This run uses the ASAP7 PDK with modified .lib files. The gates' delay, capacitance and power values were changed, so the results differ from those of the original ASAP7. The other PDK files (.lef, .gds, wire RC) are unchanged.

File: config.mk
export PLATFORM = asap7
export DESIGN_NAME = fetch_ctrl_flat
export DESIGN_NICKNAME = d
export VERILOG_FILES = /design/src/rtl/fetch_ctrl_if.sv /design/src/rtl/fetch_ctrl.sv /design/src/flat_wrapper.sv
export SDC_FILE = /design/constraint.sdc
export NUM_CORES = 1
export LEC_CHECK = 0
export BUFFER_PORTS_ARGS = -buffer_cell BUFx2_ASAP7_75t_R
export CORE_MARGIN = 0.5
export CORE_UTILIZATION = 50
export CORNER = TC
export DETAILED_ROUTE_END_ITERATION = 12
export PLACE_DENSITY = 0.74
export SYNTH_ARGS = -nofsm -noshare
export SYNTH_HDL_FRONTEND = slang
export SYNTH_SLANG_ARGS = --single-unit
export TC_NLDM_LIB_FILES = /design/modified/asap7sc7p5t_AO_RVT_TT_nldm_211120.lib /design/modified/asap7sc7p5t_INVBUF_RVT_TT_nldm_220122.lib /design/modified/asap7sc7p5t_OA_RVT_TT_nldm_211120.lib /design/modified/asap7sc7p5t_SIMPLE_RVT_TT_nldm_211120.lib /design/modified/asap7sc7p5t_SEQ_RVT_TT_nldm_220123.lib
File: constraint.sdc
# times in ps, capacitances in fF
create_clock -name clk -period 480 [get_ports clk]
set_input_delay 96 -clock clk [delete_from_list [all_inputs] [get_ports clk]]
set_output_delay 96 -clock clk [all_outputs]
set_load 2 [all_outputs]
File: src/rtl/fetch_ctrl_if.sv
// Instruction-memory handshake and IF output register bundle for fetch_ctrl.
// master = fetch sequencer side, slave = memory / IF-ID consumer side.
interface fetch_ctrl_if;
    logic        imem_req;
    logic [31:0] imem_addr;
    logic        imem_ready;
    logic [31:0] imem_rdata;
    logic        if_valid;
    logic [31:0] if_pc;
    logic [31:0] if_instr;

    modport master (
        output imem_req, imem_addr, if_valid, if_pc, if_instr,
        input  imem_ready, imem_rdata
    );

    modport slave (
        input  imem_req, imem_addr, if_valid, if_pc, if_instr,
        output imem_ready, imem_rdata
    );
endinterface

File: src/rtl/fetch_ctrl.sv
// Fetch sequencer: PC register, redirect target calculation, imem request/ready
// handshake with redirect drain, single-entry IF output register.
// Optional FETCH_ALIGN_CHECK_EN: adds align_fault and word-aligns redirect targets.
module fetch_ctrl #(
    parameter logic [31:0] RESET_PC = 32'h0000_3000
) (
    input  logic        clk,
    input  logic        reset,
    input  logic        stall,
    input  logic        redir_valid,
    input  logic [1:0]  redir_kind,
    input  logic [31:0] redir_pc,
    input  logic [15:0] br_imm,
    input  logic [25:0] j_addr,
    input  logic [31:0] jr_target,
`ifdef FETCH_ALIGN_CHECK_EN
    output logic        align_fault,
`endif
    fetch_ctrl_if.master bus
);

    typedef enum logic [1:0] {
        BOOT  = 2'd0,
        FETCH = 2'd1,
        DRAIN = 2'd2
    } state_t;

    state_t      state, state_n;
    logic [31:0] pc, pc_n;
    logic [31:0] pend, pend_n;
    logic        outst, outst_n;
    logic        ifv_q, ifv_n;
    logic [31:0] ifpc_q, ifpc_n;
    logic [31:0] ifin_q, ifin_n;
    logic [31:0] tgt_raw, tgt;
    logic        free, req, done;

    always_comb begin
        tgt_raw = redir_pc + 32'd4;
        case (redir_kind)
            2'b00:   tgt_raw = {redir_pc[31:2] + {{14{br_imm[15]}}, br_imm}, 2'b00};
            2'b01:   tgt_raw = {redir_pc[31:28], j_addr, 2'b00};
            2'b10:   tgt_raw = jr_target;
            default: tgt_raw = redir_pc + 32'd4;
        endcase
    end

`ifdef FETCH_ALIGN_CHECK_EN
    assign tgt = {tgt_raw[31:2], 2'b00};

    always_ff @(posedge clk or negedge reset) begin
        if (!reset) begin
            align_fault <= 1'b0;
        end else begin
            align_fault <= redir_valid && (tgt_raw[1:0] != 2'b00);
        end
    end
`else
    assign tgt = tgt_raw;
`endif

    assign free = !ifv_q || !stall;
    assign done = req && bus.imem_ready;

    // pc stays at the in-flight address during DRAIN, so imem_addr is simply pc.
    assign bus.imem_req  = req;
    assign bus.imem_addr = pc;
    assign bus.if_valid  = ifv_q;
    assign bus.if_pc     = ifpc_q;
    assign bus.if_instr  = ifin_q;

    always_ff @(posedge clk or negedge reset) begin
        if (!reset) begin
            state  <= BOOT;
            pc     <= RESET_PC;
            pend   <= '0;
            outst  <= 1'b0;
            ifv_q  <= 1'b0;
            ifpc_q <= RESET_PC;
            ifin_q <= '0;
        end else begin
            state  <= state_n;
            pc     <= pc_n;
            pend   <= pend_n;
            outst  <= outst_n;
            ifv_q  <= ifv_n;
            ifpc_q <= ifpc_n;
            ifin_q <= ifin_n;
        end
    end

    always_comb begin
        state_n = state;
        pc_n    = pc;
        pend_n  = pend;
        outst_n = outst;
        ifv_n   = ifv_q;
        ifpc_n  = ifpc_q;
        ifin_n  = ifin_q;
        req     = 1'b0;

        case (state)
            BOOT: begin
                state_n = FETCH;
                outst_n = 1'b0;
                if (redir_valid) begin
                    pc_n = tgt;
                end
            end

            FETCH: begin
                // An outstanding request is never withdrawn, even under stall.
                req = free || outst;
                if (redir_valid) begin
                    ifv_n   = 1'b0;
                    outst_n = 1'b0;
                    if (req && !bus.imem_ready) begin
                        pend_n  = tgt;
                        state_n = DRAIN;
                    end else begin
                        pc_n = tgt;
                    end
                end else if (done) begin
                    pc_n    = pc + 32'd4;
                    ifv_n   = 1'b1;
                    ifpc_n  = pc;
                    ifin_n  = bus.imem_rdata;
                    outst_n = 1'b0;
                end else begin
                    outst_n = req;
                    if (ifv_q && !stall) begin
                        ifv_n = 1'b0;
                    end
                end
            end

            DRAIN: begin
                req = 1'b1;
                if (redir_valid) begin
                    pend_n = tgt;
                    ifv_n  = 1'b0;
                end
                if (bus.imem_ready) begin
                    pc_n    = redir_valid ? tgt : pend;
                    state_n = FETCH;
                    outst_n = 1'b0;
                end
            end

            default: begin
                state_n = BOOT;
            end
        endcase
    end

endmodule

File: src/flat_wrapper.sv
// flat-port wrapper written by rule: the top's interface ports become plain ports
module fetch_ctrl_flat 
#(
    parameter logic [31:0] RESET_PC = 32'h0000_3000
)
  (clk, reset, stall, redir_valid, redir_kind, redir_pc, br_imm, j_addr, jr_target, bus_imem_req, bus_imem_addr, bus_if_valid, bus_if_pc, bus_if_instr, bus_imem_ready, bus_imem_rdata);
  fetch_ctrl_if bus_i ();
  input  logic clk;
  input  logic reset;
  input  logic stall;
  input  logic redir_valid;
  input  logic [1:0] redir_kind;
  input  logic [31:0] redir_pc;
  input  logic [15:0] br_imm;
  input  logic [25:0] j_addr;
  input  logic [31:0] jr_target;
  output wire logic [$bits(bus_i.imem_req)-1:0] bus_imem_req;
  output wire logic [$bits(bus_i.imem_addr)-1:0] bus_imem_addr;
  output wire logic [$bits(bus_i.if_valid)-1:0] bus_if_valid;
  output wire logic [$bits(bus_i.if_pc)-1:0] bus_if_pc;
  output wire logic [$bits(bus_i.if_instr)-1:0] bus_if_instr;
  input wire logic [$bits(bus_i.imem_ready)-1:0] bus_imem_ready;
  input wire logic [$bits(bus_i.imem_rdata)-1:0] bus_imem_rdata;
  assign bus_imem_req = bus_i.imem_req;
  assign bus_imem_addr = bus_i.imem_addr;
  assign bus_if_valid = bus_i.if_valid;
  assign bus_if_pc = bus_i.if_pc;
  assign bus_if_instr = bus_i.if_instr;
  assign bus_i.imem_ready = bus_imem_ready;
  assign bus_i.imem_rdata = bus_imem_rdata;
  fetch_ctrl #(.RESET_PC(RESET_PC)) u_core (.clk(clk), .reset(reset), .stall(stall), .redir_valid(redir_valid), .redir_kind(redir_kind), .redir_pc(redir_pc), .br_imm(br_imm), .j_addr(j_addr), .jr_target(jr_target), .bus(bus_i));
endmodule
File: asap7_excerpts/config.mk
# From asap7/config.mk (excerpt)
# The design's config.mk overrides what is set with ?=.
export DONT_USE_CELLS          = *x1p*_ASAP7* *xp*_ASAP7*
export DONT_USE_CELLS          += SDF* ICG*
export PLACE_DENSITY ?= 0.60
export MIN_ROUTING_LAYER       ?= M2
export MIN_CLK_ROUTING_LAYER   ?= M4
export MAX_ROUTING_LAYER       ?= M7
File: asap7_excerpts/tech.lef
# From asap7/lef/asap7_tech_1x_201209.lef (excerpt)
LAYER M1
  TYPE ROUTING ;
  DIRECTION VERTICAL ;
  PITCH 0.036 ;
  WIDTH 0.018 ;
END M1
LAYER M2
  TYPE ROUTING ;
  DIRECTION HORIZONTAL ;
  WIDTH 0.018 ;
  PITCH 0.045 0.036 ;
END M2
LAYER M3
  TYPE ROUTING ;
  DIRECTION VERTICAL ;
  PITCH 0.036 ;
  WIDTH 0.018 ;
END M3
LAYER M4
  TYPE ROUTING ;
  DIRECTION HORIZONTAL ;
  PITCH 0.048 ;
  WIDTH 0.024 ;
END M4
LAYER M5
  TYPE ROUTING ;
  DIRECTION VERTICAL ;
  PITCH 0.048 ;
  WIDTH 0.024 ;
END M5
LAYER M6
  TYPE ROUTING ;
  DIRECTION HORIZONTAL ;
  PITCH 0.064 ;
  WIDTH 0.032 ;
END M6
LAYER M7
  TYPE ROUTING ;
  DIRECTION VERTICAL ;
  PITCH 0.064 ;
  WIDTH 0.032 ;
  TYPE ROUTING ;
  DIRECTION VERTICAL ;
END M7
# From asap7/lef/asap7sc7p5t_28_R_1x_220121a.lef (excerpt)
SITE asap7sc7p5t
  CLASS CORE ;
  SIZE 0.054 BY 0.270 ;
END asap7sc7p5t
File: asap7_excerpts/setRC.tcl
# From asap7/setRC.tcl (excerpt)
# kohm/um and fF/um, for estimates until the routed wires are extracted.
set_layer_rc -layer M2 -resistance 4.62311E-02 -capacitance 1.84542E-01
set_layer_rc -layer M3 -resistance 3.63251E-02 -capacitance 1.53955E-01
set_layer_rc -layer M4 -resistance 2.03083E-02 -capacitance 1.89434E-01
set_layer_rc -layer M5 -resistance 1.93005E-02 -capacitance 1.71593E-01
set_layer_rc -layer M6 -resistance 1.18619E-02 -capacitance 1.76146E-01
set_layer_rc -layer M7 -resistance 1.25311E-02 -capacitance 1.47030E-01
set_wire_rc -signal -resistance 3.23151E-02 -capacitance 1.73323E-01
set_wire_rc -clock -resistance 5.13971E-02 -capacitance 1.44549E-01
File: asap7_excerpts/modified/cells.lib
/* modified .lib: these are not the original PDK's values */
/* An excerpt, not the whole library; the values are the modified ones that the flow read. It holds,
   for a selection of cell families, the type with the most total area after synthesis (run 1). It
   also covers part of the worst setup path after layout (run 1). Some of that path's arcs have
   their delay table, with only the index points near the path's slews and loads. Of an arc's
   conditions, only those that set its delay on the path are kept. The other tables are samples, cut
   to their first index points. Units and nominal conditions, the same in each file, are given once.
   Everything else is left out. */
/* /design/modified/asap7sc7p5t_AO_RVT_TT_nldm_211120.lib (modified) */
library (asap7sc7p5t_AO_RVT_TT_nldm_211120) {
  delay_model : table_lookup;
  capacitive_load_unit (1,ff);
  leakage_power_unit : "1pW";
  time_unit : "1ps";
  voltage_unit : "1V";
  input_threshold_pct_fall : 50;
  input_threshold_pct_rise : 50;
  nom_voltage : 0.7;
  output_threshold_pct_fall : 50;
  output_threshold_pct_rise : 50;
  slew_lower_threshold_pct_fall : 10;
  slew_lower_threshold_pct_rise : 10;
  slew_upper_threshold_pct_fall : 90;
  slew_upper_threshold_pct_rise : 90;
  lu_table_template (delay_template_7x7_x1) {
    variable_1 : input_net_transition;
    variable_2 : total_output_net_capacitance;
  }
  power_lut_template (power_template_7x7_x1) {
    variable_1 : input_transition_time;
    variable_2 : total_output_net_capacitance;
  }
  cell (AO21x1_ASAP7_75t_R) {
    area : 0.08748;
    leakage_power () {
      value : 94.6397;
    }
    pin (Y) {
      direction : output;
      function : "(A1 * A2) + (B)";
      internal_power () {
        related_pin : "B";
        when : "(!A1 * !A2)";
        rise_power (power_template_7x7_x1) {
          index_1 ("5, 10");
          index_2 ("0.72, 1.44, 2.88");
          values ( \
            "0.0838898, 0.0872546, 0.0900094", \
            "0.080437, 0.0836117, 0.0864677" \
          );
        }
      }
    }
    pin (A1) {
      direction : input;
      capacitance : 0.66167;
      rise_capacitance : 0.66167;
      fall_capacitance : 0.6515;
    }
    pin (A2) {
      direction : input;
      capacitance : 0.678324;
      rise_capacitance : 0.678324;
      fall_capacitance : 0.677836;
    }
    pin (B) {
      direction : input;
      capacitance : 0.679177;
      rise_capacitance : 0.671767;
      fall_capacitance : 0.679177;
    }
  }
  cell (AOI21x1_ASAP7_75t_R) {
    area : 0.11664;
    pin (Y) {
      direction : output;
      function : "(!A1 * !B) + (!A2 * !B)";
      timing () {
        related_pin : "A1";
        timing_sense : negative_unate;
        timing_type : combinational;
        cell_rise (delay_template_7x7_x1) {
          index_1 ("10, 20, 40");
          index_2 ("0.72, 1.44, 2.88");
          values ( \
            "8.69213, 11.0407, 15.5886", \
            "10.4171, 13.027, 17.5833", \
            "12.8514, 15.9554, 21.3821" \
          );
        }
      }
    }
    pin (A1) {
      direction : input;
      capacitance : 1.3239;
      rise_capacitance : 1.30761;
      fall_capacitance : 1.3239;
    }
    pin (A2) {
      direction : input;
      capacitance : 1.14631;
      rise_capacitance : 1.14631;
      fall_capacitance : 1.14533;
    }
    pin (B) {
      direction : input;
      capacitance : 1.3499;
      rise_capacitance : 1.3499;
      fall_capacitance : 1.34756;
    }
  }
}
/* /design/modified/asap7sc7p5t_INVBUF_RVT_TT_nldm_220122.lib (modified) */
library (asap7sc7p5t_INVBUF_RVT_TT_nldm_211120) {
  lu_table_template (delay_template_7x7_x1) {
    variable_1 : input_net_transition;
    variable_2 : total_output_net_capacitance;
  }
  cell (BUFx2_ASAP7_75t_R) {
    area : 0.0729;
    leakage_power () {
      value : 96.8625;
    }
    pin (Y) {
      direction : output;
      function : "A";
    }
    pin (A) {
      direction : input;
      capacitance : 0.673192;
      rise_capacitance : 0.673192;
      fall_capacitance : 0.67313;
    }
  }
  cell (BUFx3_ASAP7_75t_R) {
    area : 0.08748;
    pin (Y) {
      direction : output;
      function : "A";
      timing () {
        related_pin : "A";
        timing_sense : positive_unate;
        timing_type : combinational;
        cell_rise (delay_template_7x7_x1) {
          index_1 ("80, 160");
          index_2 ("2.88, 5.76, 11.52");
          values ( \
            "22.2126, 24.9216, 29.9015", \
            "28.2384, 31.0994, 36.0906" \
          );
        }
      }
    }
    pin (A) {
      direction : input;
      capacitance : 0.793283;
      rise_capacitance : 0.793283;
      fall_capacitance : 0.793253;
    }
  }
  cell (INVx1_ASAP7_75t_R) {
    area : 0.04374;
    leakage_power () {
      value : 37.8575;
    }
    pin (Y) {
      direction : output;
      function : "!A";
      timing () {
        related_pin : "A";
        timing_sense : negative_unate;
        timing_type : combinational;
        cell_rise (delay_template_7x7_x1) {
          index_1 ("5, 10, 20");
          index_2 ("0.72, 1.44, 2.88");
          values ( \
            "5.66386, 8.06982, 12.7719", \
            "7.13348, 9.52504, 14.1966", \
            "9.50642, 12.5203, 17.355" \
          );
        }
      }
    }
    pin (A) {
      direction : input;
      capacitance : 0.805906;
      rise_capacitance : 0.805906;
      fall_capacitance : 0.805541;
    }
  }
}
/* /design/modified/asap7sc7p5t_OA_RVT_TT_nldm_211120.lib (modified) */
library (asap7sc7p5t_OA_RVT_TT_nldm_211120) {
  lu_table_template (delay_template_7x7_x1) {
    variable_1 : input_net_transition;
    variable_2 : total_output_net_capacitance;
  }
  power_lut_template (power_template_7x7_x1) {
    variable_1 : input_transition_time;
    variable_2 : total_output_net_capacitance;
  }
  cell (OA21x2_ASAP7_75t_R) {
    area : 0.10206;
    leakage_power () {
      value : 110.25;
    }
    pin (Y) {
      direction : output;
      function : "(A1 * B) + (A2 * B)";
      timing () {
        related_pin : "A1";
        timing_sense : positive_unate;
        timing_type : combinational;
        cell_rise (delay_template_7x7_x1) {
          index_1 ("5, 10");
          index_2 ("1.44, 2.88");
          values ( \
            "10.3071, 12.1092", \
            "11.0503, 12.8512" \
          );
        }
      }
      internal_power () {
        related_pin : "B";
        when : "(!A1 * A2)";
        rise_power (power_template_7x7_x1) {
          index_1 ("5, 10");
          index_2 ("1.44, 2.88");
          values ( \
            "0.157901, 0.165532", \
            "0.154535, 0.161936" \
          );
        }
      }
    }
    pin (A1) {
      direction : input;
      capacitance : 0.521403;
      rise_capacitance : 0.514316;
      fall_capacitance : 0.521403;
    }
    pin (A2) {
      direction : input;
      capacitance : 0.549798;
      rise_capacitance : 0.548889;
      fall_capacitance : 0.549798;
    }
    pin (B) {
      direction : input;
      capacitance : 0.538295;
      rise_capacitance : 0.538295;
      fall_capacitance : 0.531204;
    }
  }
}
/* /design/modified/asap7sc7p5t_SIMPLE_RVT_TT_nldm_211120.lib (modified) */
library (asap7sc7p5t_SIMPLE_RVT_TT_nldm_211120) {
  lu_table_template (delay_template_7x7_x1) {
    variable_1 : input_net_transition;
    variable_2 : total_output_net_capacitance;
  }
  cell (AND2x2_ASAP7_75t_R) {
    area : 0.08748;
    leakage_power () {
      value : 128.816;
    }
    pin (Y) {
      direction : output;
      function : "(A * B)";
      timing () {
        related_pin : "B";
        timing_sense : positive_unate;
        timing_type : combinational;
        cell_fall (delay_template_7x7_x1) {
          index_1 ("40, 80, 160");
          index_2 ("1.44, 2.88");
          values ( \
            "22.5078, 24.8428", \
            "29.1501, 31.6377", \
            "38.4744, 41.2556" \
          );
        }
      }
    }
    pin (A) {
      direction : input;
      capacitance : 0.410827;
      rise_capacitance : 0.410827;
      fall_capacitance : 0.399588;
    }
    pin (B) {
      direction : input;
      capacitance : 0.447374;
      rise_capacitance : 0.447121;
      fall_capacitance : 0.447374;
    }
  }
  cell (MAJx2_ASAP7_75t_R) {
    area : 0.13122;
    leakage_power () {
      value : 169.111;
    }
    pin (Y) {
      direction : output;
      function : "(A * B) + (A * C) + (B * C)";
      timing () {
        related_pin : "A";
        timing_sense : positive_unate;
        timing_type : combinational;
        cell_rise (delay_template_7x7_x1) {
          index_1 ("5, 10, 20");
          index_2 ("1.44, 2.88, 5.76");
          values ( \
            "11.5574, 13.6083, 17.0904", \
            "12.3442, 14.3909, 17.8729", \
            "14.0693, 16.1081, 19.5896" \
          );
        }
      }
    }
    pin (A) {
      direction : input;
      capacitance : 0.633475;
      rise_capacitance : 0.633089;
      fall_capacitance : 0.633475;
    }
    pin (B) {
      direction : input;
      capacitance : 1.19537;
      rise_capacitance : 1.1859;
      fall_capacitance : 1.19537;
    }
    pin (C) {
      direction : input;
      capacitance : 1.01655;
      rise_capacitance : 1.01655;
      fall_capacitance : 1.01567;
    }
  }
  cell (NAND2x1_ASAP7_75t_R) {
    area : 0.08748;
    leakage_power () {
      value : 41.9683;
    }
    pin (Y) {
      direction : output;
      function : "(!A) + (!B)";
    }
    pin (A) {
      direction : input;
      capacitance : 0.881263;
      rise_capacitance : 0.881263;
      fall_capacitance : 0.849034;
    }
    pin (B) {
      direction : input;
      capacitance : 0.881395;
      rise_capacitance : 0.88007;
      fall_capacitance : 0.881395;
    }
  }
  cell (NAND2x2_ASAP7_75t_R) {
    area : 0.1458;
    pin (Y) {
      direction : output;
      function : "(!A) + (!B)";
      timing () {
        related_pin : "B";
        timing_sense : negative_unate;
        timing_type : combinational;
        cell_fall (delay_template_7x7_x1) {
          index_1 ("20, 40");
          index_2 ("5.76, 11.52, 23.04");
          values ( \
            "15.5566, 22.6901, 37.155", \
            "20.3041, 28.6471, 43.031" \
          );
        }
      }
    }
    pin (A) {
      direction : input;
      capacitance : 1.71062;
      rise_capacitance : 1.71062;
      fall_capacitance : 1.64431;
    }
    pin (B) {
      direction : input;
      capacitance : 1.81517;
      rise_capacitance : 1.81394;
      fall_capacitance : 1.81517;
    }
  }
  cell (NOR2x1_ASAP7_75t_R) {
    area : 0.08748;
    leakage_power () {
      value : 53.3408;
    }
    pin (Y) {
      direction : output;
      function : "(!A * !B)";
    }
    pin (A) {
      direction : input;
      capacitance : 1.14155;
      rise_capacitance : 1.09867;
      fall_capacitance : 1.14155;
    }
    pin (B) {
      direction : input;
      capacitance : 1.15959;
      rise_capacitance : 1.15959;
      fall_capacitance : 1.15677;
    }
  }
  cell (NOR2x2_ASAP7_75t_R) {
    area : 0.1458;
    pin (Y) {
      direction : output;
      function : "(!A * !B)";
      timing () {
        related_pin : "A";
        timing_sense : negative_unate;
        timing_type : combinational;
        cell_rise (delay_template_7x7_x1) {
          index_1 ("10, 20, 40");
          index_2 ("23.04, 46.08, 92.16");
          values ( \
            "36.804, 67.8299, 129.846", \
            "38.7558, 69.7921, 131.831", \
            "42.4418, 73.565, 135.622" \
          );
        }
      }
    }
    pin (A) {
      direction : input;
      capacitance : 2.2011;
      rise_capacitance : 2.12341;
      fall_capacitance : 2.2011;
    }
    pin (B) {
      direction : input;
      capacitance : 2.33795;
      rise_capacitance : 2.33795;
      fall_capacitance : 2.32961;
    }
  }
  cell (OR2x2_ASAP7_75t_R) {
    area : 0.08748;
    leakage_power () {
      value : 106.632;
    }
    pin (Y) {
      direction : output;
      function : "(A) + (B)";
      timing () {
        related_pin : "A";
        timing_sense : positive_unate;
        timing_type : combinational;
        cell_rise (delay_template_7x7_x1) {
          index_1 ("5, 10, 20");
          index_2 ("1.44, 2.88");
          values ( \
            "9.71885, 11.491", \
            "10.6455, 12.4261", \
            "12.4144, 14.1719" \
          );
        }
      }
    }
    pin (A) {
      direction : input;
      capacitance : 0.526986;
      rise_capacitance : 0.515276;
      fall_capacitance : 0.526986;
    }
    pin (B) {
      direction : input;
      capacitance : 0.541595;
      rise_capacitance : 0.541595;
      fall_capacitance : 0.540341;
    }
  }
  cell (TIEHIx1_ASAP7_75t_R) {
    area : 0.04374;
    leakage_power () {
      value : 0.447185;
    }
    pin (H) {
      direction : output;
      function : "1";
    }
  }
  cell (XNOR2x2_ASAP7_75t_R) {
    area : 0.16038;
    leakage_power () {
      value : 170.307;
    }
    pin (Y) {
      direction : output;
      function : "(A * B) + (!A * !B)";
      timing () {
        related_pin : "B";
        timing_sense : negative_unate;
        timing_type : combinational;
        when : "!A";
        cell_fall (delay_template_7x7_x1) {
          index_1 ("5, 10");
          index_2 ("1.44, 2.88");
          values ( \
            "25.5971, 28.3378", \
            "26.7098, 29.4252" \
          );
        }
      }
    }
    pin (A) {
      direction : input;
      capacitance : 1.19637;
      rise_capacitance : 1.19112;
      fall_capacitance : 1.19637;
    }
    pin (B) {
      direction : input;
      capacitance : 1.15663;
      rise_capacitance : 1.15663;
      fall_capacitance : 1.028;
    }
  }
}
/* /design/modified/asap7sc7p5t_SEQ_RVT_TT_nldm_220123.lib (modified) */
library (asap7sc7p5t_SEQ_RVT_TT_nldm_220123) {
  lu_table_template (delay_template_7x7) {
    variable_1 : input_net_transition;
    variable_2 : total_output_net_capacitance;
  }
  power_lut_template (passive_power_template_7x1) {
    variable_1 : input_transition_time;
  }
  cell (DFFASRHQNx1_ASAP7_75t_R) {
    area : 0.37908;
    leakage_power () {
      value : 158.705;
    }
    pin (QN) {
      direction : output;
      function : "IQN";
      timing () {
        related_pin : "CLK";
        timing_sense : non_unate;
        timing_type : rising_edge;
        cell_rise (delay_template_7x7) {
          index_1 ("5, 10");
          index_2 ("0.72, 1.44, 2.88");
          values ( \
            "38.9774, 42.9192, 49.4012", \
            "40.2881, 44.2287, 50.7151" \
          );
        }
      }
    }
    pin (CLK) {
      direction : input;
      capacitance : 0.564737;
      rise_capacitance : 0.564737;
      fall_capacitance : 0.562537;
      internal_power () {
        when : "(!D * !RESETN * !SETN * !QN)";
        rise_power (passive_power_template_7x1) {
          index_1 ("5, 10, 20");
          values ( \
            "0.221622, 0.21921, 0.215159" \
          );
        }
      }
    }
    pin (D) {
      direction : input;
      capacitance : 0.685248;
      rise_capacitance : 0.685248;
      fall_capacitance : 0.681681;
    }
    pin (RESETN) {
      direction : input;
      capacitance : 0.902544;
      rise_capacitance : 0.902544;
      fall_capacitance : 0.899535;
    }
    pin (SETN) {
      direction : input;
      capacitance : 1.31693;
      rise_capacitance : 1.31423;
      fall_capacitance : 1.31693;
    }
    ff (IQN,IQNN) {
      clear : "!SETN";
      clocked_on : "CLK";
      next_state : "!D";
      preset : "!RESETN";
    }
  }
}
Results with the modified .lib:
Yosys cells after proc, flatten, opt, wreduce, memory -nomap -nowiden
Index checks and enable logic that the tools add are counted.

Register bits after elaboration: 132. Input bits: 145. Output and inout bits: 98. Word-level logic and storage cells: 66.

Add/subtract/negate cells: 3. Equality and inequality tests: 12. Mux-type cells: 25. Bitwise gates (word level): 1. Reduce and logical (&&, ||, !) cells: 18.

Operators by type and width (number): $mux W32 (8); $pmux W32 S3 (2); $add A32 B3 Y32 const B (2); $pmux W32 S2 (1); $add A30 B30 Y30 (1); $reduce_and A3 Y1 (4); $ne A2 B2 Y1 const B (4); $mux W1 (7); $mux W2 (3); $pmux W2 S3 (1); $reduce_and A5 Y1 (1); $eq A2 B1 Y1 const B (2); $eq A2 B2 Y1 const B (2); $logic_not A2 Y1 (2); $ne A4 B2 Y1 const B (1); $pmux W1 S2 (2); $logic_and A1 B1 Y1 (3); $logic_not A1 Y1 (3); $ne A3 B2 Y1 const B (1); $ne A3 B3 Y1 const B (1); $pmux W1 S3 (1); $reduce_bool A3 Y1 (1); $logic_or A1 B1 Y1 (2); $ne A2 B1 Y1 const B (1); 3 further kinds (3).

Longest topological paths before layout
Gate-level depths: netlist (run 1).

Depth after elaboration: 8. Depth in mapped cells: 14.

Least setup slack after synthesis (run 1)
OpenSTA, ideal clock, no wires.

Kind: input port to flip-flop. Start point: input br_imm[14]. End point: register u_core.pc[28] (netlist: u_core.bus.imem_addr[28]). Library setup time: 20.1 ps. Arrival: 321.9 ps. Required time: 459.9 ps. Path slack: 138.0 ps. Stages on the path: 11. Buffers on the path: 1. Path through: BUFx2 > XNOR2x2 > OR4x1 > AO32x1 > OR5x1 > AO21x1 > NAND2x2 > AND4x1 > AOI211x1 > OR4x1 > AOI22x1.

Longest elaborated chain between the ends: 5. Elaborated cells on any way between the ends: 8. Classes of those cells: 1 x add/sub; 7 x mux.

RTL lines: start, declared (RTL line flat_wrapper.sv:14) `input logic [15:0] br_imm;`; $add A30 B30 Y30 (*) (RTL line fetch_ctrl.sv:41) `2'b00: tgt_raw = {redir_pc[31:2] + {{14{br_imm[15]}}, br_imm}, 2'b00};`; $pmux W32 S3 (*) (RTL line fetch_ctrl.sv:40) `case (redir_kind)`; $mux W32 (on tied branches) (RTL line fetch_ctrl.sv:106, fetch_ctrl.sv:117); $mux W32 (on tied branches) (RTL line fetch_ctrl.sv:143, fetch_ctrl.sv:114); $pmux W32 S3 (*) (RTL line fetch_ctrl.sv:102) `case (state)`; end signal, assigned (RTL line fetch_ctrl.sv:83) `pc <= pc_n;`; end, declared (RTL line fetch_ctrl.sv:29) `logic [31:0] pc, pc_n;`.

Every way passes the cells marked *; elsewhere a longest branch is shown, timed or not. The select of a mux whose other input is x is not followed. A chain may end at the register's enable or synchronous reset.

Final worst setup path (run 1)
Start point: input redir_kind[0]. End point: register u_core.pend[31].

Longest elaborated chain between the ends: 5. Elaborated cells on any way between the ends: 8. Classes of those cells: 2 x eq/ne; 5 x mux; 1 x reduce/logical.

RTL lines: start, declared (RTL line flat_wrapper.sv:12) `input logic [1:0] redir_kind;`; $eq A2 B2 Y1, or another cell as far along (RTL line fetch_ctrl.sv:40); $pmux W32 S3 (*) (RTL line fetch_ctrl.sv:40); $mux W32 (RTL line fetch_ctrl.sv:117) `if (req && !bus.imem_ready) begin`; $mux W32 (RTL line fetch_ctrl.sv:114) `if (redir_valid) begin`; $pmux W32 S2 (*) (RTL line fetch_ctrl.sv:102); end signal, assigned (RTL line fetch_ctrl.sv:84) `pend <= pend_n;`; end, declared (RTL line fetch_ctrl.sv:30) `logic [31:0] pend, pend_n;`.

Marked as above.

Cells and area after synthesis (run 1), for the excerpt's cell types
Cells by type: DFFASRHQNx1 (number 132, area of all instances 50.039 µm²); AO21x1 (number 126, area of all instances 11.022 µm²); OA21x2 (number 99, area of all instances 10.104 µm²); XNOR2x2 (number 59, area of all instances 9.462 µm²); AND2x2 (number 101, area of all instances 8.835 µm²); NAND2x1 (number 96, area of all instances 8.398 µm²); INVx1 (number 157, area of all instances 6.867 µm²); BUFx2 (number 77, area of all instances 5.613 µm²); OR2x2 (number 41, area of all instances 3.587 µm²); AOI21x1 (number 25, area of all instances 2.916 µm²); NOR2x1 (number 23, area of all instances 2.012 µm²); MAJx2 (number 6, area of all instances 0.787 µm²); NAND2x2 (number 2, area of all instances 0.292 µm²); NOR2x2 (number 1, area of all instances 0.146 µm²); TIEHIx1 (number 1, area of all instances 0.044 µm²); types not in the excerpt (27) (number 313, area of all instances 37.383 µm²); all cells (number 1259, area of all instances 157.508 µm²).

Cell delays on the worst setup path of the routed design (run 1)
Extracted parasitics: loads include the wires, and delays are computed at the effective capacitance, not at the whole load.

Kind: input port to flip-flop. Arrival at the input port: 96.0 ps.

Arcs: BUFx2 (arc A to Y, edge in and out fall to fall, input wire delay 0.0 ps, input slew 0.2 ps, output load 3.69 fF, arc delay 13.3 ps, output arrival 109.4 ps); NOR2x2 (arc A to Y, edge in and out fall to rise, input wire delay 0.3 ps, input slew 11.1 ps, output load 25.00 fF, arc delay 34.7 ps, output arrival 144.3 ps); BUFx3 (arc A to Y, edge in and out rise to rise, input wire delay 10.8 ps, input slew 90.5 ps, output load 8.44 fF, arc delay 27.6 ps, output arrival 182.8 ps); NAND2x2 (arc B to Y, edge in and out rise to fall, input wire delay 1.4 ps, input slew 20.5 ps, output load 14.56 fF, arc delay 25.9 ps, output arrival 210.1 ps); AND2x2 (arc B to Y, edge in and out fall to fall, input wire delay 1.5 ps, input slew 47.7 ps, output load 1.54 fF, arc delay 23.9 ps, output arrival 235.6 ps); AO33x2 (arc B2 to Y, edge in and out fall to fall, input wire delay 0.1 ps, input slew 8.3 ps, output load 3.16 fF, arc delay 35.4 ps, output arrival 271.0 ps); AO21x1 (arc A1 to Y, edge in and out fall to fall, input wire delay 0.2 ps, input slew 17.1 ps, output load 1.20 fF, arc delay 20.1 ps, output arrival 291.4 ps); AOI21x1 (arc A2 to Y, edge in and out fall to rise, input wire delay 0.0 ps, input slew 10.4 ps, output load 2.75 fF, arc delay 15.5 ps, output arrival 306.9 ps); AND2x2 (arc A to Y, edge in and out rise to rise, input wire delay 0.1 ps, input slew 24.3 ps, output load 1.33 fF, arc delay 17.3 ps, output arrival 324.4 ps); XNOR2x2 (arc B to Y, edge in and out rise to fall, input wire delay 0.1 ps, input slew 8.4 ps, output load 1.23 fF, arc delay 25.9 ps, output arrival 350.4 ps); AO211x2 (arc A2 to Y, edge in and out fall to fall, input wire delay 0.1 ps, input slew 8.8 ps, output load 2.59 fF, arc delay 21.8 ps, output arrival 372.3 ps); AOI21x1 (arc A1 to Y, edge in and out fall to rise, input wire delay 0.2 ps, input slew 11.8 ps, output load 0.76 fF, arc delay 9.1 ps, output arrival 381.6 ps).

Arrival: 381.6 ps. Required time: 514.8 ps. Path slack: 133.1 ps.

Results with the modified .lib:
==> results of run 1 <==
stage by stage:
stage / instances / cell area (µm²)
2_1_floorplan: 1390 / 163.2
4_1_cts: 1727 / 185.6
5_1_grt: 1727 / 185.6
3_3_place_gp: 1696 / 180.0
3_5_place_dp: 1696 / 180.0
6_report: 1727 / 185.6
cell type report:
type                    count  area [µm²]  share of cell area (%)
clock inverters             8      0.5832                  0.3142
multi-input cells         888       94.39                   50.85
repair buffers            257       19.14                   10.31
clock buffers              23       5.045                   2.718
inverters                 157       6.867                   3.699
well taps                 130       3.791                   2.042
flip-flops and latches    132       50.04                   26.96
tie cells                 132       5.774                   3.110
cells in the final DEF (no fill, tap or decap), drive strengths merged, types with 4 or more instances in the layout:
master     instances
XNOR2             59
NAND3              6
NOR2              24
AOI22             16
AOI21             25
AND3              34
OAI22              5
OAI21             35
OR2               41
OA211             45
OA21              99
AO32              20
INV              165
XOR2               6
NAND2             98
AND2             101
AND4               9
BUF              280
MAJ                6
OR5               13
OR3               34
AO22              13
AO221             17
AO21             126
AOI211             6
OA22               4
DFFASRHQN        132
OR4               28
TIEHI            132
path summary, 6_finish.rpt:
check,start,to,depth (start not counted)
max in group asynchronous,reset,u_core.pend[9],2
min in group asynchronous,reset,u_core.bus.if_pc[26],1
worst min register to register,u_core.pend[28],u_core.pend[28],1
worst max-delay path,redir_kind[0],u_core.pend[31],12
worst max register to register,u_core.bus.imem_addr[5],u_core.bus.imem_addr[31],10
worst min-delay path,u_core.pend[28],u_core.pend[28],1
power by group through the flow:
stage                     clock network (mW)  logic [mW]  registers [mW]
after floorplan                            0       0.667           0.554
after global placement                     0       0.904           0.568
after detailed placement                   0       0.912           0.571
after CTS                              0.477       0.915           0.567
after global routing                   0.486       0.955           0.576
final                                  0.474       0.914           0.567
kinds of logic after synthesis:
family,after synthesis,synth area share [%]
adder cells (fa/ha/maj),6,0.4999
flip-flops,132,31.77
AO/OA/AOI/OAI,423,29.76
AND/OR/NAND/NOR,394,23.05
other,1,0.02777
XOR/XNOR,65,6.619
buffers and inverters,238,8.275
metal layers:
layer  up-vias  routed length [µm]  part of all wire (%)  GRT usage (%)
M2        6890                1337                    37          30.70
M5           0                 107                   2.9          2.941
M7           -                   0                     0        0.08146
M3         875                1782                    49          25.24
M6           0                   0                     0              0
M4         143                 430                    12          2.056
M1        4885                   -                     -              -
flip-flops by register name, indices dropped and copies added (netlist names):
name and count:
u_core.state 2, u_core.outst 1, u_core.bus.imem_addr 32, u_core.bus.if_pc 32
u_core.bus.if_instr 32, u_core.bus.if_valid 1, u_core.pend 32
worst reg2reg max path, stage by stage, from the launching register on:
cell	delay [ps]
DFFASRHQNx1	62
OR5x1	34
OR4x1	35
OR3x1	27
OR3x1	23
OR3x1	21
OR3x1	19
XNOR2x2	20
OA21x2	13
AO22x1	24
AOI21x1	11
==> results by group, run 1 <==
Worst setup path
  – CP Capture Type: flop
  – Cell with the largest stage delay on the worst path: AO33x2
  – Worst path top cell family by delay: compound AO/OA/AOI/OAI gates
  – Startpoint Class: input pin
  – Worst EP arrival: 382 ps
  – Crit Path Category: in -> reg
  – Worst EP required: 515 ps
  – Worst Path Buf+Inv: 2
  – Largest stage delay, worst path: 35 ps
  – Crit path cell chain: BUFx2 > NOR2x2 > BUFx3 > NAND2x2 > AND2x2 > AO33x2 > AO21x1 > AOI21x1 > AND2x2 > XNOR2x2 > AO211x2 > AOI21x1
  – R2r setup slk: 173 ps
  – Crit path max fanout: 34

Pwr
  – Switching part of the total: 37.19%
  – Sequential share of power: 29.0%
  – LEAKAGE: roughly 92 nW
  – Internal power: 1.228 mW
  – Worst IR Drop VDD: roughly 4.2 mV
  – Total power: 1.955 mW
  – Pwr/cell area: approximately 11000 nW/µm²
  – Clock network power share: 24.2%
  – Combinational Power Share: a little under half
  – Sw Pwr: 0.7269 mW

Synthesis
  – Syn Area/Cell: about 0.13 µm²
  – Commonest cells post-synth: 157 x INVx1, 132 x DFFASRHQNx1, 126 x AO21x1
  – Number of distinct library cells after synthesis: between 40 and 50
  – Area share of the largest cell type after synthesis: 31.77%
  – Ys flop type: DFFASRHQNx1
  – Area leader, netlist: DFFASRHQNx1
  – Sequential area share after synthesis: 31.77%
  – Ys async rst share: 100.0%
  – Post-Synthesis Cells: 1259
  – Synth warnings: 1
  – Synth area leaders: DFFASRHQNx1 32%, AO21x1 7.0%, OA21x2 6.4%
  – Synthesized flop and latch total: 132
  – Synth Cell Area: ~160 µm²
  – Most frequent cell after synthesis: INVx1

Floorplanning
  – Die area: 351.5 µm²
  – Starting density of the core: 50.83%
  – Die height: 18.75 µm
  – FP Rows: 65
  – Number of I/O pins: between 200 and 250
  – Core ar.: between 300 and 400 µm²
  – Die W: 18.75 µm

Clock tree
  – Clock-pin slew on the worst setup and hold paths: 11 ps
  – Sink Count: between 100 and 150
  – TritonCTS buffer count: 17
  – Hold_buf cts: 0
  – CTS H-tree lvls: 4
  – Max Buffers Root-to-Sink: 2
  – CTS root buffer: BUFx4
  – Resized cells post-CTS: 0
  – CTS tree: built
  – # Post-CTS Setup Buffers: 0
  – Clock Latency Late Sink: 57 ps

Route
  – WL/cell: approximately 2.1 µm
  – Vias per Instance: 7.408
  – Routed wire length: 3.656 mm
  – Vias: 12790
  – Final ANT Viol Nets: 0
  – DRT iter0 DRCs: 261
  – Initial DRT Pass Iterations: 4
  – Number of remaining DRC errors: 0

STA
  – Count of final hold-check violations: 0
  – Tcrit/Tclk final: 72.26%
  – Slew Limit Fails: 0
  – Fin Hold WS: 38.79 ps
  – Max frequency: 2883 MHz
  – Max Clock Skew: 5.700 ps
  – Slew headroom: ~45%
  – Final WS setup: 133.1 ps
  – Min Tclk post-route: between 300 and 400 ps
  – Slew @ Worst Pin: about 180 ps
  – Setup TNS Final: 0 ps
  – RSZ-0062 raised after global routing: false
  – Final setup violation count: 0

Layout
  – Fill count: 1751
  – Share of cells above drive strength 1: 41.39%
  – Diode count: 0
  – Final Util: between 50% and 60%
  – Nets: 1730
  – Area Growth Syn to Fin: 17.86%

Global routing
  – Largest net degree at the start of global routing: 68
  – Vias in the first global route: 11410
  – First-pass GRT wire length: 5.642 mm
  – Total GRT Usage: 12.49%
  – GRT overflow: 0

Placed design
  – GPL Wtd Cong: 0.5862
  – Buffers on Ports: 242
  – DP HPWL: 2.822 mm
  – Setup WS pre-CTS: 85.39 ps

Job
  – MaxCap Viol Count: 0

Min path
  – Worst hold path type: reg -> reg

Status
  – Status: finished clean
(Power assumes the default switching activity.)
==> inputs of run 2 (changes only) <==
==> constraint.sdc (replaced) <==
# times in ps, capacitances in fF
create_clock -name clk -period 320 [get_ports clk]
set_input_delay 64 -clock clk [delete_from_list [all_inputs] [get_ports clk]]
set_output_delay 64 -clock clk [all_outputs]
set_load 2 [all_outputs]
Results with the modified .lib:
==> run 2 against run 1 <==
Worst setup slack got worse by 110 ps. Clock power up 49%. Register-to-register slack got worse by 150 ps. Non-clock buffer count grew 58. Die area is the same.
==> results by group, run 2 (same netlist as run 1, synthesis figures left out) <==
Floorplanning
  – Number of I/O pins: 243 (unchanged)
  – Core ar.: 309.9 µm² (unchanged)
  – Die W: 18.75 µm (unchanged)
  – Starting density of the core: 50.83% (unchanged)
  – FP Rows: 65 (unchanged)
  – Die height: 18.75 µm (unchanged)
  – Die area: 351.5 µm² (unchanged)

Placed design
  – Placed Cells: 1754 (+3.4%)
  – Buffers on Ports: 242 (unchanged)
  – Placed Area: 185.3 µm² (+2.9%)
  – DP HPWL: 2.934 mm (+4.0%)
  – GPL Wtd Cong: 0.5900 (+0.65%)
  – Setup WS pre-CTS: -3.067 ps (-88.46 ps)

STA
  – Min Tclk post-route: 293.7 ps
  – Final WS setup: 26.28 ps (-106.9 ps)
  – Slew @ Worst Pin: 190.5 ps (+13.52 ps)
  – Slew headroom: 40.48% (-4.2 points)
  – Slew Limit Fails: 0 (unchanged)
  – Tcrit/Tclk final: 91.79%
  – Max frequency: 3405 MHz
  – Setup TNS Final: 0 ps (unchanged)
  – Count of final hold-check violations: 0 (unchanged)
  – Max Clock Skew: 5.433 ps (-0.2674 ps)
  – RSZ-0062 raised after global routing: false
  – Final setup violation count: 0 (unchanged)

Route
  – Vias: 13090 (+2.3%)
  – Vias per Instance: 7.330 (-1.0%)
  – Initial DRT Pass Iterations: 4 (unchanged)
  – Number of remaining DRC errors: 0 (unchanged)
  – DRT iter0 DRCs: 297 (+14%)
  – WL/cell: 2.095 µm (-1.0%)
  – Routed wire length: 3.742 mm (+2.4%)
  – Final ANT Viol Nets: 0 (unchanged)

Status
  – Status: finished clean

Layout
  – Most frequent cells in the layout: 241 x BUFx2, 157 x INVx1, 132 x DFFASRHQNx1, 132 x TIEHIx1, 126 x AO21x1
  – Area Growth Syn to Fin: 21.22%
  – Fill count: 1788 (+2.1%)
  – Commonest non-fill, non-tap cell in the layout: BUFx2
  – Post-Layout Cell Count: 1786 (+3.4%)
  – Nets: 1788 (+3.4%)
  – Share of cells above drive strength 1: 43.48% (+2.1 points)
  – Diode count: 0 (unchanged)
  – Final instance area: 190.9 µm² (+2.9%)

Worst setup path
  – Crit path max fanout: 8 (-76%)
  – Worst EP required: 359 ps (-155 ps)
  – FF-to-FF path depth: 10 (unchanged)
  – CP Capture Type: flop
  – Startpoint Class: flop
  – Worst EP arrival: 333 ps (-48 ps)
  – Crit Path Category: reg -> reg

Clock tree
  – CTS H-tree lvls: 4 (unchanged)
  – Hold_buf cts: 0 (unchanged)
  – CTS tree: built
  – Clock Latency Late Sink: 58 ps (about the same)
  – Resized cells post-CTS: 0 (unchanged)
  – Max Buffers Root-to-Sink: 2 (unchanged)
  – CTS root buffer: BUFx4
  – # Post-CTS Setup Buffers: 0 (unchanged)
  – Sink Count: 132 (unchanged)
  – Clock-pin slew on the worst setup and hold paths: 10 ps (about the same)
  – TritonCTS buffer count: 17 (unchanged)

Global routing
  – Largest net degree at the start of global routing: 98 (+44%)
  – First-pass GRT wire length: 5.827 mm (+3.3%)
  – Vias in the first global route: 11730 (+2.8%)
  – Total GRT Usage: 12.87% (+0.38 points)
  – GRT overflow: 0 (unchanged)

Pwr
  – Total power: 2.974 mW (+52%)
  – Worst IR Drop VDD: 6.526 mV (+55%)
  – Pwr/cell area: 15580 nW/µm² (+48%)
  – LEAKAGE: 97.83 nW (+6.7%)

Min path
  – Worst hold path type: in -> async

Job
  – MaxCap Viol Count: 0 (unchanged)
-- run 2: changes by cell type in the layout (fill, tap and decap cells not counted) --
cell,before,now
INVx3,4,0
BUFx3,13,68
BUFx8,0,1
INVx5,0,4
INVx2,2,4
INVx4,2,1
INVx6,0,1
BUFx6f,3,6
BUFx2,242,241
BUFx16f,5,4
-- run 2: routing by layer --
layer	share of wire (%)	vias to the layer above	track usage, %	routed length [µm]
M5	2.4	0	2.282	88
M3	49	929	26.29	1842
M4	12	119	2.655	434
M7	0	-	0	0
M2	37	7042	31.51	1377
M1	-	5002	-	-
M6	0	0	0	0
-- run 2: power by group --
| group | internal, mW | switching, mW | total, mW | leakage [nW] |
|---|---|---|---|---|
| clock network | 0.451 | 0.256 | 0.707 | 5.91 |
| registers | 0.665 | 0.178 | 0.843 | 13.0 |
| logic | 0.744 | 0.680 | 1.42 | 78.9 |
| total | 1.86 | 1.11 | 2.97 | 97.8 |
-- run 2: metrics by stage --
stage	hold slack, ps	utilization (%)
global route	19.13	61.61
global placement	39.19	59.78
CTS	18.77	61.61
finish	21.83	61.61
detailed placement	39.22	59.78
floorplan	37.30	-
-- run 2: cell type report --
| cell class | count | area [µm²] | share of cell area [%] |
|---|---|---|---|
| inverter | 157 | 6.867 | 3.597 |
| clock buffer | 22 | 4.826 | 2.528 |
| multi-input combinational | 888 | 94.39 | 49.44 |
| tap | 130 | 3.791 | 1.985 |
| sequential | 132 | 50.04 | 26.21 |
| tie | 132 | 5.774 | 3.024 |
| timing repair buffer | 315 | 24.39 | 12.78 |
| clock inverter | 10 | 0.8456 | 0.4429 |
-- run 2: worst paths after layout --
check | slack, ps | from | to
max | 26 | u_core.bus.imem_addr[4] | u_core.bus.imem_addr[31]
min | 22 | reset | u_core.pend[22]
max reg2reg | 26 | u_core.bus.imem_addr[4] | u_core.bus.imem_addr[31]
min reg2reg | 39 | u_core.outst | u_core.outst
max in group asynchronous | 213 | reset | u_core.bus.imem_addr[8]
min in group clk | 22 | bus_imem_rdata[16] | u_core.bus.if_instr[16]
-- run 2: worst max-delay path: stages, from the launching register on --
cell	delay [ps]
DFFASRHQNx1	54
OR5x1	32
OR4x1	35
OR3x1	24
OR3x1	23
OR3x1	21
OR3x1	19
XNOR2x2	19
OA21x2	13
AO22x1	23
AOI21x1	11
==> inputs of run 3 (changes only) <==
--- a/config.mk
+++ b/config.mk
@@ -6,11 +6,13 @@
 export NUM_CORES = 1
 export LEC_CHECK = 0
 export BUFFER_PORTS_ARGS = -buffer_cell BUFx2_ASAP7_75t_R
+export CELL_PAD_IN_SITES_DETAIL_PLACEMENT = 1
+export CELL_PAD_IN_SITES_GLOBAL_PLACEMENT = 2
 export CORE_MARGIN = 0.5
-export CORE_UTILIZATION = 50
+export CORE_UTILIZATION = 36
 export CORNER = TC
 export DETAILED_ROUTE_END_ITERATION = 12
-export PLACE_DENSITY = 0.74
+export PLACE_DENSITY = 0.82
 export SYNTH_ARGS = -nofsm -noshare
 export SYNTH_HDL_FRONTEND = slang
 export SYNTH_SLANG_ARGS = --single-unit
Results with the modified .lib:
==> run 3 against run 2 <==
Final area up 1.0%. Global-route usage fell by 2.0 points. Die area rose by 37%. Combinational power barely moved. Sequential cell count unchanged. Sequential share of layout area fell by 0.27 points. Core utilization down 17 points. Via count is 1.3% higher. Sequential power about the same. Total power up 1.3%. Critical path depth unchanged. Clock-buffer cell count grew 1. Critical endpoint unchanged.
==> results by group, run 3 (same netlist as run 1, synthesis figures left out) <==
Worst setup path
  – Crit path max fanout: 5 (-3)
  – Worst EP arrival: 328 ps (-5 ps)
  – Startpoint Class: flop
  – Worst EP required: 361 ps (about the same)
  – CP Capture Type: flop
  – Crit Path Category: reg -> reg
  – FF-to-FF path depth: 10 (unchanged)

Min path
  – Worst hold path type: in -> async

STA
  – Final setup violation count: 0 (unchanged)
  – Count of final hold-check violations: 0 (unchanged)
  – RSZ-0062 raised after global routing: false
  – Slew @ Worst Pin: 160.0 ps (-30.49 ps)
  – Tcrit/Tclk final: 89.75% (-2.0 points)
  – Min Tclk post-route: 287.2 ps (-6.531 ps)
  – Max frequency: 3482 MHz (+2.3%)
  – Slew headroom: 50.01% (+9.5 points)
  – Slew Limit Fails: 0 (unchanged)
  – Max Clock Skew: 4.254 ps (-1.179 ps)

Layout
  – Diode count: 0 (unchanged)
  – Fill count: 2997 (+68%)
  – Final Util: 44.52% (-17 points)
  – Nets: 1799 (+0.62%)
  – Share of cells above drive strength 1: 43.82% (+0.34 points)
  – Area Growth Syn to Fin: 22.48%
  – Most frequent cells in the layout: 241 x BUFx2, 157 x INVx1, 132 x DFFASRHQNx1, 132 x TIEHIx1, 126 x AO21x1
  – Final instance area: 192.9 µm² (+1.0%)
  – Commonest non-fill, non-tap cell in the layout: BUFx2

Route
  – Vias: 13260 (+1.3%)
  – M2 wire length: 1.817 mm (+32%)
  – DRT iter0 DRCs: 222 (-25%)
  – Vias per Instance: 7.288 (-0.58%)
  – M3 WL: 2.078 mm (+13%)
  – M4 WL: 332 µm (-24%)
  – WL/cell: 2.387 µm (+14%)
  – Number of remaining DRC errors: 0 (unchanged)
  – Final ANT Viol Nets: 0 (unchanged)
  – Routed wire length: 4.345 mm (+16%)
  – Initial DRT Pass Iterations: 4 (unchanged)

Clock tree
  – CTS root buffer: BUFx4
  – Resized cells post-CTS: 0 (unchanged)
  – # Post-CTS Setup Buffers: 0 (unchanged)
  – Sink Count: 132 (unchanged)
  – CTS tree: built
  – Clock Latency Late Sink: 57 ps (about the same)
  – Hold_buf cts: 0 (unchanged)
  – Clock-pin slew on the worst setup and hold paths: 10 ps (about the same)
  – Max Buffers Root-to-Sink: 2 (unchanged)
  – TritonCTS buffer count: 17 (unchanged)
  – CTS H-tree lvls: 4 (unchanged)

Floorplanning
  – Core ar.: 433.3 µm² (+40%)
  – FP Rows: 77 (+18%)
  – Die W: 21.92 µm (+17%)
  – Die area: 480.4 µm² (+37%)
  – Starting density of the core: 36.35% (-14 points)
  – Die height: 21.92 µm (+17%)
  – Number of I/O pins: 243 (unchanged)

Global routing
  – Largest net degree at the start of global routing: 98 (unchanged)
  – GRT overflow: 0 (unchanged)
  – First-pass GRT wire length: 6.696 mm (+15%)
  – Vias in the first global route: 12370 (+5.4%)
  – Total GRT Usage: 10.88% (-2.0 points)

Pwr
  – Worst IR Drop VDD: 9.040 mV (+39%)
  – Total power: 3.014 mW (+1.3%)
  – Pwr/cell area: 15620 nW/µm² (+0.28%)
  – LEAKAGE: 99.50 nW (+1.7%)

Placed design
  – GPL Wtd Cong: 0.5745 (-2.6%)
  – Placed Area: 187.2 µm² (+1.1%)
  – DP HPWL: 3.455 mm (+18%)
  – Buffers on Ports: 242 (unchanged)

Status
  – Status: finished clean

Job
  – MaxCap Viol Count: 0 (unchanged)
[run 3: changes by cell type in the layout (fill, tap and decap cells not counted), sizes merged]
cell and change:
INV -2, BUF +12
[run 3: worst paths after layout]
| check | startpoint | to | slack, ps |
|---|---|---|---|
| setup reg to reg | u_core.bus.imem_addr[4] | u_core.bus.imem_addr[31] | 33 |
| min in group clk | bus_imem_rdata[6] | u_core.bus.if_instr[6] | 22 |
| hold reg to reg | u_core.outst | u_core.outst | 39 |
| setup / recovery | u_core.bus.imem_addr[4] | u_core.bus.imem_addr[31] | 33 |
| hold / removal | reset | u_core.bus.if_instr[7] | 13 |
| max in group asynchronous | reset | u_core.bus.if_pc[12] | 171 |
[run 3: area by class of cell]
cell class                      instances  area, µm²  area share (%)
Clock inverter                          8     0.5686          0.2947
Clock buffer                           23      5.147           2.668
Sequential cell                       132      50.04           25.94
Inverter                              157      6.867           3.560
Tap cell                              154      4.491           2.328
Tie cell                              132      5.774           2.993
Timing Repair Buffer                  326      25.65           13.29
Multi-Input combinational cell        888      94.39           48.93
[run 3: worst max-delay path, stage by stage, from the launching register on]
cell and delay [ps]:
DFFASRHQNx1 53, OR5x1 32, OR4x1 30, OR3x1 23, OR3x1 23, OR3x1 21
OR3x1 20, XNOR2x2 20, OA21x2 12, AO22x1 23, AOI21x1 10
[run 3: per-layer routing]
metal | global-route usage (%) | share of wire, % | up-vias
M1 | - | - | 5023
M2 | 26.96 | 42 | 7448
M3 | 21.38 | 48 | 660
M4 | 2.367 | 7.6 | 133
M5 | 2.534 | 2.6 | 0
M6 | 0 | 0 | 0
M7 | 0 | 0 | -
[run 3: metrics by stage]
step	hold slack, ps	setup TNS (ps)	cells	setup slack, ps
3_3_place_gp	38.88	-8.080	1789	-2.809
4_1_cts	19.28	0	1820	31.89
5_1_grt	15.41	0	1820	25.72
2_1_floorplan	37.30	0	1390	9.974
6_report	13.32	0	1820	32.81
3_5_place_dp	39.73	-32.12	1789	-5.858
[run 3: power by group]
part | internal [mW] | total [mW] | switching, mW
clock network | 0.475 | 0.723 | 0.247
registers | 0.665 | 0.840 | 0.175
logic | 0.754 | 1.45 | 0.697
